$ cat config.mk
export PLATFORM = asap7
export DESIGN_NAME = dvbs2_buff_bpsk_symbol_map_flat
export DESIGN_NICKNAME = d
export VERILOG_FILES = /design/src/rtl/dvbs2hdlTransmitterCore_pkg.sv /design/src/rtl/dvbs2_buff_bpsk_symbol_map_if.sv /design/src/rtl/dvbs2_sync_fifo_1r1w.sv /design/src/rtl/dvbs2_buff_bpsk_symbol_map.sv /design/src/flat_wrapper.sv
export SDC_FILE = /design/constraint.sdc
export NUM_CORES = 1
export LEC_CHECK = 0
export ABC_AREA = 0
export BUFFER_PORTS_ARGS = -buffer_cell BUFx4_ASAP7_75t_R
export CORE_MARGIN = 2.5
export CORE_UTILIZATION = 25
export CORNER = BC
export DETAILED_ROUTE_END_ITERATION = 8
export PLACE_DENSITY = 0.41
export SLEW_MARGIN = 10
export SYNTH_ARGS = -nofsm -noshare
export SYNTH_HDL_FRONTEND = slang
export SYNTH_SLANG_ARGS = --single-unit
$ cat constraint.sdc
# times in ps, capacitances in fF
create_clock -name clk -period 340 [get_ports clk]
set_clock_uncertainty 10 [all_clocks]
set_input_delay 34 -clock clk [delete_from_list [all_inputs] [get_ports clk]]
set_output_delay 34 -clock clk [all_outputs]
set_load 10 [all_outputs]
$ cat src/rtl/dvbs2hdlTransmitterCore_pkg.sv
// Shared DVB-S2 transmitter core types and constants.
// Holds the pi/2-BPSK amplitude, sample type and sign-mapping helper.
package dvbs2hdlTransmitterCore_pkg;

  localparam int BPSK_AMP_16 = 23170;
  localparam int SAMPLE_W = 16;

  typedef logic signed [SAMPLE_W-1:0] sample_t;

  typedef struct packed {
    logic sign;
    logic odd;
  } bpskSym_t;

  // Returns {iNeg, qNeg}; odd symbols rotate I by pi.
  function automatic logic [1:0] pi2BpskSigns(
    input logic sign,
    input logic odd
  );
    return {sign ^ odd, sign};
  endfunction

endpackage

$ cat src/rtl/dvbs2_buff_bpsk_symbol_map_if.sv
// I/Q sample stream with valid/ready handshake.
// master: drives dataOutI/dataOutQ/validOut; slave: drives outReady.
interface dvbs2_buff_bpsk_symbol_map_if #(
  parameter int DATA_W = 16
);

  logic signed [DATA_W-1:0] dataOutI;
  logic signed [DATA_W-1:0] dataOutQ;
  logic                     validOut;
  logic                     outReady;

  modport master (
    output dataOutI,
    output dataOutQ,
    output validOut,
    input  outReady
  );

  modport slave (
    input  dataOutI,
    input  dataOutQ,
    input  validOut,
    output outReady
  );

endinterface

$ cat src/rtl/dvbs2_sync_fifo_1r1w.sv
// Single-clock FIFO, one read and one write port, synchronous flush.
// Ports: clk, reset, enb, flush, wrEn/wrData, rdEn/rdData, full, empty, count.
module dvbs2_sync_fifo_1r1w #(
  parameter int WIDTH = 2,
  parameter int DEPTH = 16
) (
  input  logic                     clk,
  input  logic                     reset,
  input  logic                     enb,
  input  logic                     flush,
  input  logic                     wrEn,
  input  logic [WIDTH-1:0]         wrData,
  input  logic                     rdEn,
  output logic [WIDTH-1:0]         rdData,
  output logic                     full,
  output logic                     empty,
  output logic [$clog2(DEPTH):0]   count
);

  localparam int AW = $clog2(DEPTH);

  logic [AW:0]      wptr;
  logic [AW:0]      rptr;
  logic [WIDTH-1:0] mem [DEPTH];
  logic             doRd;
  logic             doWr;
  logic             memWe;
  logic [AW-1:0]    wAddr;

  assign full  = (wptr[AW] != rptr[AW]) &&
                 (wptr[AW-1:0] == rptr[AW-1:0]);
  assign empty = (wptr == rptr);
  assign count = wptr - rptr;

  assign doRd = rdEn && !empty;
  // A read in the same cycle frees the slot a full write needs.
  assign doWr = wrEn && (!full || doRd);

  // On flush a concurrent write becomes entry 0 of the new frame.
  assign memWe = enb && (flush ? wrEn : doWr);
  assign wAddr = flush ? '0 : wptr[AW-1:0];

  assign rdData = mem[rptr[AW-1:0]];

  always_ff @(posedge clk) begin
    if (memWe) begin
      mem[wAddr] <= wrData;
    end
  end

  always_ff @(posedge clk or posedge reset) begin
    if (reset) begin
      wptr <= '0;
      rptr <= '0;
    end else if (enb) begin
      if (flush) begin
        rptr <= '0;
        wptr <= {{AW{1'b0}}, wrEn};
      end else begin
        if (doWr) begin
          wptr <= wptr + (AW+1)'(1);
        end
        if (doRd) begin
          rptr <= rptr + (AW+1)'(1);
        end
      end
    end
  end

endmodule

$ cat src/rtl/dvbs2_buff_bpsk_symbol_map.sv
// Buffered pi/2-BPSK symbol mapper: FIFO, parity rotation, I/Q output reg.
// Ports: clk, reset, enb, addrIn/validIn/resetIn in, outBus I/Q out, overflow, fifoCount.
module dvbs2_buff_bpsk_symbol_map
  import dvbs2hdlTransmitterCore_pkg::*;
#(
  parameter int DATA_W     = 16,
  parameter int AMP        = BPSK_AMP_16,
  parameter int FIFO_DEPTH = 16
) (
  input  logic                          clk,
  input  logic                          reset,
  input  logic                          enb,
  input  logic                          addrIn,
  input  logic                          validIn,
  input  logic                          resetIn,
  dvbs2_buff_bpsk_symbol_map_if.master  outBus,
  output logic                          overflow,
  output logic [$clog2(FIFO_DEPTH):0]   fifoCount
);

  logic                     parity;
  bpskSym_t                 wrSym;
  bpskSym_t                 headSym;
  logic                     full;
  logic                     empty;
  logic                     load;
  logic                     drop;
  logic [1:0]               signs;
  logic signed [DATA_W-1:0] amp;
  logic signed [DATA_W-1:0] nextI;
  logic signed [DATA_W-1:0] nextQ;

  // A frame restart forces the written symbol to be even.
  assign wrSym.sign = addrIn;
  assign wrSym.odd  = resetIn ? 1'b0 : parity;

  assign load = enb && !resetIn && !empty &&
                (!outBus.validOut || outBus.outReady);
  assign drop = validIn && full && !load;

  dvbs2_sync_fifo_1r1w #(
    .WIDTH ($bits(bpskSym_t)),
    .DEPTH (FIFO_DEPTH)
  ) uFifo (
    .clk    (clk),
    .reset  (reset),
    .enb    (enb),
    .flush  (resetIn),
    .wrEn   (validIn),
    .wrData (wrSym),
    .rdEn   (load),
    .rdData (headSym),
    .full   (full),
    .empty  (empty),
    .count  (fifoCount)
  );

  assign amp   = DATA_W'(AMP);
  assign signs = pi2BpskSigns(headSym.sign, headSym.odd);
  assign nextI = signs[1] ? -amp : amp;
  assign nextQ = signs[0] ? -amp : amp;

  always_ff @(posedge clk or posedge reset) begin
    if (reset) begin
      outBus.dataOutI <= '0;
      outBus.dataOutQ <= '0;
      outBus.validOut <= 1'b0;
      overflow        <= 1'b0;
      parity          <= 1'b0;
    end else if (enb) begin
      if (resetIn) begin
        outBus.validOut <= 1'b0;
        overflow        <= 1'b0;
        parity          <= validIn;
      end else begin
        // Dropped symbols still consume an index.
        if (validIn) begin
          parity <= ~parity;
        end
        if (drop) begin
          overflow <= 1'b1;
        end
        if (load) begin
          outBus.dataOutI <= nextI;
          outBus.dataOutQ <= nextQ;
          outBus.validOut <= 1'b1;
        end else if (outBus.validOut && outBus.outReady) begin
          outBus.validOut <= 1'b0;
        end
      end
    end
  end

endmodule
$ cat src/flat_wrapper.sv
// flat-port wrapper written by rule: the top's interface ports become plain ports
module dvbs2_buff_bpsk_symbol_map_flat import dvbs2hdlTransmitterCore_pkg::*;
#(
  parameter int DATA_W     = 16,
  parameter int AMP        = BPSK_AMP_16,
  parameter int FIFO_DEPTH = 16
)
  (clk, reset, enb, addrIn, validIn, resetIn, overflow, fifoCount, outBus_dataOutI, outBus_dataOutQ, outBus_validOut, outBus_outReady);
  dvbs2_buff_bpsk_symbol_map_if #(.DATA_W(DATA_W)) outBus_i ();
  input  logic clk;
  input  logic reset;
  input  logic enb;
  input  logic addrIn;
  input  logic validIn;
  input  logic resetIn;
  output logic overflow;
  output logic [$clog2(FIFO_DEPTH):0] fifoCount;
  output wire logic [$bits(outBus_i.dataOutI)-1:0] outBus_dataOutI;
  output wire logic [$bits(outBus_i.dataOutQ)-1:0] outBus_dataOutQ;
  output wire logic [$bits(outBus_i.validOut)-1:0] outBus_validOut;
  input wire logic [$bits(outBus_i.outReady)-1:0] outBus_outReady;
  assign outBus_dataOutI = outBus_i.dataOutI;
  assign outBus_dataOutQ = outBus_i.dataOutQ;
  assign outBus_validOut = outBus_i.validOut;
  assign outBus_i.outReady = outBus_outReady;
  dvbs2_buff_bpsk_symbol_map #(.DATA_W(DATA_W), .AMP(AMP), .FIFO_DEPTH(FIFO_DEPTH)) u_core (.clk(clk), .reset(reset), .enb(enb), .addrIn(addrIn), .validIn(validIn), .resetIn(resetIn), .outBus(outBus_i), .overflow(overflow), .fifoCount(fifoCount));
endmodule
* Word-level counts from Yosys, hierarchy flattened
Memories as Yosys holds them, arrays and structs flattened. Cells that the tools add are included.
Word-level totals: memories 1, bits in read-only memories 0, logic and storage cells 63, latch bits 0, bits of input ports 7, bits in writable memories 32, output and inout bits 39, bits in registers 45
Memory list:
- u_core.uFifo.mem | words 16, width 2, rd ports 1, clocked after Yosys merged registers in 0, wr ports 1, RTL line dvbs2_sync_fifo_1r1w.sv:24 | logic [WIDTH-1:0] mem [DEPTH];
Operators by class: equal/unequal tests 3, shifts and indexed selects 0, $lt $le $gt $ge 0, mux-type cells 18, bitwise logic cells 3, add/sub/neg operators 3, multiply operators 0, div/mod/pow operators 0, reductions and logical operators 28
Operators by type and width (number):
- 2-to-1 mux 16 bit | 2
- 2-to-1 mux 5 bit | 4
- 2-to-1 mux 1 bit | 11
- adder 5 x 1 -> 5 bit (second input constant) | 2
- logical AND 1 bit | 10
- AND reduction 2 bit | 5
- nonzero test 2 bit | 4
- equality test 5 bit | 1
- zero test 1 bit | 5
- subtractor 5 bit | 1
- equality test 4 bit | 1
- 2-to-1 mux 4 bit | 1
- AND reduction 3 bit | 1
- nonzero test 3 bit | 1
- logical OR 1 bit | 2
- inverter 1 bit | 2
- != test 1 bit | 1
- XOR 1 bit | 1

* Logic depth before layout (Yosys ltp)
depth in word-level cells 11, depth in mapped cells 9, gate-level depth less buffers 7

* Hierarchy
From an unflattened synthesis, not the netlist that was laid out.
Unflattened totals: cell total of the unflattened synthesis 383, area, all modules 46.918 µm²
Modules (own cells, without submodules):
- dvbs2_sync_fifo_1r1w | seq. area each 13.122 µm², area each 38.404 µm², cells an instance 308, times used 1
- dvbs2_buff_bpsk_symbol_map | seq. area each 3.033 µm², area each 8.515 µm², cells an instance 75, times used 1

* Worst setup path after synthesis
Ideal clock, no wire load.
kind register to output, start reg u_core.uFifo.rptr[0], end out fifoCount[2], stages on the path, launching flop included 8, required time 296.0 ps, buffers on the path 2, slack 8.8 ps, arrival time 287.2 ps, path through DFFASRHQNx1 BUFx6f BUFx2 INVx1 AND2x2 FAx1 INVx1 FAx1
Between the ends: cells in the longest elaborated chain, start to end 1
Ends and longest elaborated chain:
- from (decl) | RTL line dvbs2_sync_fifo_1r1w.sv:23 | logic [AW:0] rptr;
- from (signal assigned) | RTL line dvbs2_sync_fifo_1r1w.sv:64 | rptr <= rptr + (AW+1)'(1);
- subtractor 5 bit | RTL line dvbs2_sync_fifo_1r1w.sv:33 | assign count = wptr - rptr;
- to (decl) | RTL line flat_wrapper.sv:17 | output logic [$clog2(FIFO_DEPTH):0] fifoCount;
Every way passes these cells.

* Worst setup path after layout
start reg u_core.uFifo.wptr[1], end out fifoCount[3]
Between the ends: cells in the longest elaborated chain, start to end 1
Ends and longest elaborated chain:
- from (decl) | RTL line dvbs2_sync_fifo_1r1w.sv:22 | logic [AW:0] wptr;
- from (signal assigned) | RTL line dvbs2_sync_fifo_1r1w.sv:58 | wptr <= {{AW{1'b0}}, wrEn};
- from (signal assigned) | RTL line dvbs2_sync_fifo_1r1w.sv:61 | wptr <= wptr + (AW+1)'(1);
- subtractor 5 bit | RTL line dvbs2_sync_fifo_1r1w.sv:33
Every way passes these cells.

==> results.ini <==
[run_status]
run_status = finished, final reports clean

[synth]
yosys_warning_count = 1
synth-seq-area-share_pct = 36.6
synthArstFlopShare_pct = 36.0
synth_fa_ha_area_share_pct = 1.39
xor_xnor_share_of_the_synthesized_area_pct = 4.09
synth.distinct_cells = 39
post_syn_instances = 346
synth_compound_area_share_pct = 22.0
synth_area_per_cell_um2 = 0.128
synth_comb_area_leader = simple AND/OR/NAND/NOR gates
synth_ff_type = DFFHQNx1_ASAP7_75t_R
syn_area_um2 = 44.2
synth-seq-cells = 50
synth-simple-area-share_pct = 23.2

[timing]
finalMaxSlewViolations = 0
minimum_period_implied_by_the_final_worst_setup_slack_ps = 314
fmax_mhz = 3190
worst_slew_margin_rel_pct = 63.6
rsz_0062_raised_after_global_routing = false
timing.final.crit_share_pct = 92.3
setup_viol_count_final = 0
final_hold_viol_count = 0
timing.setup.tns_ps = 0
worst_slew_pin_slew_ps = 117

[finish]
post_route_cells_drive_above_1_share_pct = 37.6
final_design_area_no_fill_um2 = 49.7
synthToLayoutAreaGrowth_pct = 12.4
layout.cells.most_common = BUFx4_ASAP7_75t_R
num-nets-final = 384
final_cell_mix = 48 x BUFx4_ASAP7_75t_R, 47 x NAND2x1_ASAP7_75t_R, 34 x INVx1_ASAP7_75t_R
final_cell_count_no_fill = 471
n_antenna_cell = 0

[clock_tree]
cts.sinks = 50
cts_inserted_buffers = 5
htree_num_levels = 2
clk_root_buffer_cell = BUFx4_ASAP7_75t_R
clkLatencyLatePin_ps = 46
clkTransAtPathRegs_ps = 23
tritoncts = done
postCtsSetupBuffers = 0
cts_max_path_buffers = 2

[floorplanning]
fp.dieArea_um2 = 335
floorplan.die.width_um = 18.3
design.portCount = 46
dieHeight_um = 18.3
floorplan.initialDensity_pct = 25.8
core_area_um2 = 171
num_rows = 48

[worst_setup_path]
setup.worst_path.class = reg2out
crit-reg2reg-launch = u_core.uFifo.wptr[1]
ff2ff_path_depth = 6
critical-path-max-stage-delay_ps = 85
setup.worst_path.start = u_core.uFifo.wptr[1]
worst_path_arrival_time_ps = 270
critical_path.slowest_cell = DFFASRHQNx1_ASAP7_75t_R
critical_path_peak_fanout = 15
crit-reg2reg-capture = u_core.uFifo.mem[10][0]
setup.worst_path.end_class = output port
critPathTopFamily = adder cells
regToRegSetupSlack_ps = 73
crit_path_end = fifoCount[3]
worst_path_most_repeated_cell = FAx1_ASAP7_75t_R
critical_path_required_ps = 296
critPathLaunchType = register
crit_path_cell_count = 6
cp_num_buf_inv = 3
cp_cell_sequence = FAx1 -> INVx1 -> FAx1 -> FAx1 -> INVx1 -> BUFx4

[power_and_ir_drop]
p_switching_w = 0.000654
power.clock.fraction_pct = 9.8
power_density_mw_per_mm2 = 26400
power_leakage_nw = 29.7
power.share.combinational_pct = 65.4
power_report.internal_total_w = 0.000657
max-vdd-ir-drop_mv = 5.59
power.share.switching_pct = 49.9
post-layout-total-power_w = 0.00131
seq_power_share_pct = 24.8

[placement]
place_inst = 460
hpwl_um = 760
place.gp.congestion = 0.541
placed_area_um2 = 48.6
port_buffers = 43

[grt]
grt_pass1_vias = 2697
gr-total-overflow = 0
grt_first_pass_wirelength_mm = 1.53
grt_util_all_layers_pct = 3.62
grt_max_degree = 38

[drt]
routed_wl_um = 992
drtAntennaViolNets = 0
firstDrtPassIters = 3
drt_first_iter_violations = 84
via_per_inst = 6.27
drc = 0
via_count = 2951
wl_per_cell_um = 2.11

[min_path]
timing.hold.worst.class = in2reg

[run]
cap_viol_max_count = 0

how the worst min path moves through the flow:
stage	start	cells after the start	slack, ps	endpoint
5_1_grt	outBus_outReady	4	0.6	u_core.outBus.validOut
6_report	outBus_outReady	4	2	u_core.outBus.validOut
2_1_floorplan	u_core.uFifo.mem[12][0]	1	25	u_core.uFifo.mem[12][0]
3_5_place_dp	u_core.uFifo.mem[12][0]	1	26	u_core.uFifo.mem[12][0]
3_3_place_gp	u_core.uFifo.mem[12][0]	1	26	u_core.uFifo.mem[12][0]
4_1_cts	outBus_outReady	4	0.3	u_core.outBus.validOut
cells by family after synthesis:
family,after synthesis
AO/OA/AOI/OAI,87
XOR/XNOR,11
adder cells (fa/ha/maj),3
buffers and inverters,83
flip-flops,50
other,2
AND/OR/NAND/NOR,110
per-stage QoR:
step	setup WS, ps	hold slack, ps	utilization, %
floorplan	8.84	25.3	-
global placement	74.9	26.1	28.4
detailed placement	72.5	26.3	28.4
CTS	23.5	0.313	29.0
global route	12.6	0.561	29.0
finish	26.1	2.17	29.0
flip-flops by register name, summed over array words and instances, names as in the netlist:
register                count
u_core.overflow             1
u_core.outBus.validOut      1
u_core.outBus.dataOutI      3
u_core.uFifo.mem           32
u_core.uFifo.wptr           5
u_core.parity               1
u_core.uFifo.rptr           5
u_core.outBus.dataOutQ      2
layer usage:
metal / wire length (um) / track usage [%]
M5: 35 / 1.35
M2: 472 / 8.84
M7: 0 / 0
M3: 423 / 6.19
M4: 61 / 1.34
M6: 0 / 0
Yosys cell counts, types with 8 or more instances:
cell                      n  area share [%]
OAI21x1_ASAP7_75t_R      13             3.4
BUFx2_ASAP7_75t_R        34             5.6
OA211x2_ASAP7_75t_R      19             5.0
DFFHQNx1_ASAP7_75t_R     32              21
AO21x1_ASAP7_75t_R       18             3.6
OA21x2_ASAP7_75t_R       28             6.5
OR3x1_ASAP7_75t_R        18             3.6
AND2x2_ASAP7_75t_R        8             1.6
DFFASRHQNx1_ASAP7_75t_R  18              15
NAND2x1_ASAP7_75t_R      47             9.3
NOR2x1_ASAP7_75t_R       10             2.0
INVx1_ASAP7_75t_R        34             3.4
cell type report:
type | count | area, um^2
repair buffers | 49 | 4.93
inverters | 37 | 1.71
well taps | 96 | 2.80
multi-input cells | 211 | 22.4
clock buffers | 6 | 0.685
clock inverters | 2 | 0.146
tie cells | 20 | 0.875
flip-flops and latches | 50 | 16.2
fillers | 777 | 122
tightest hold or removal path: stages:
cell and delay [ps]:
BUFx4_ASAP7_75t_R 16, NAND2x1_ASAP7_75t_R 6, NAND2x1_ASAP7_75t_R 7, AOI22x1_ASAP7_75t_R 7
what timing repair did:
action,CTS,global route
resized for setup,0,0
endpoints found under the hold margin,2,0
setup endpoints to repair,0,0
hold buffers,3,0
power by group through the flow:
stage	combinational (W)	clock (W)	sequential, W
finish	0.000857	0.000128	0.000326
detailed placement	0.000865	0	0.000334
global placement	0.000864	0	0.000335
CTS	0.000866	0.000132	0.000326
global route	0.000890	0.000139	0.000330
floorplan	0.000747	0	0.000320
(Power assumes the default switching activity.)
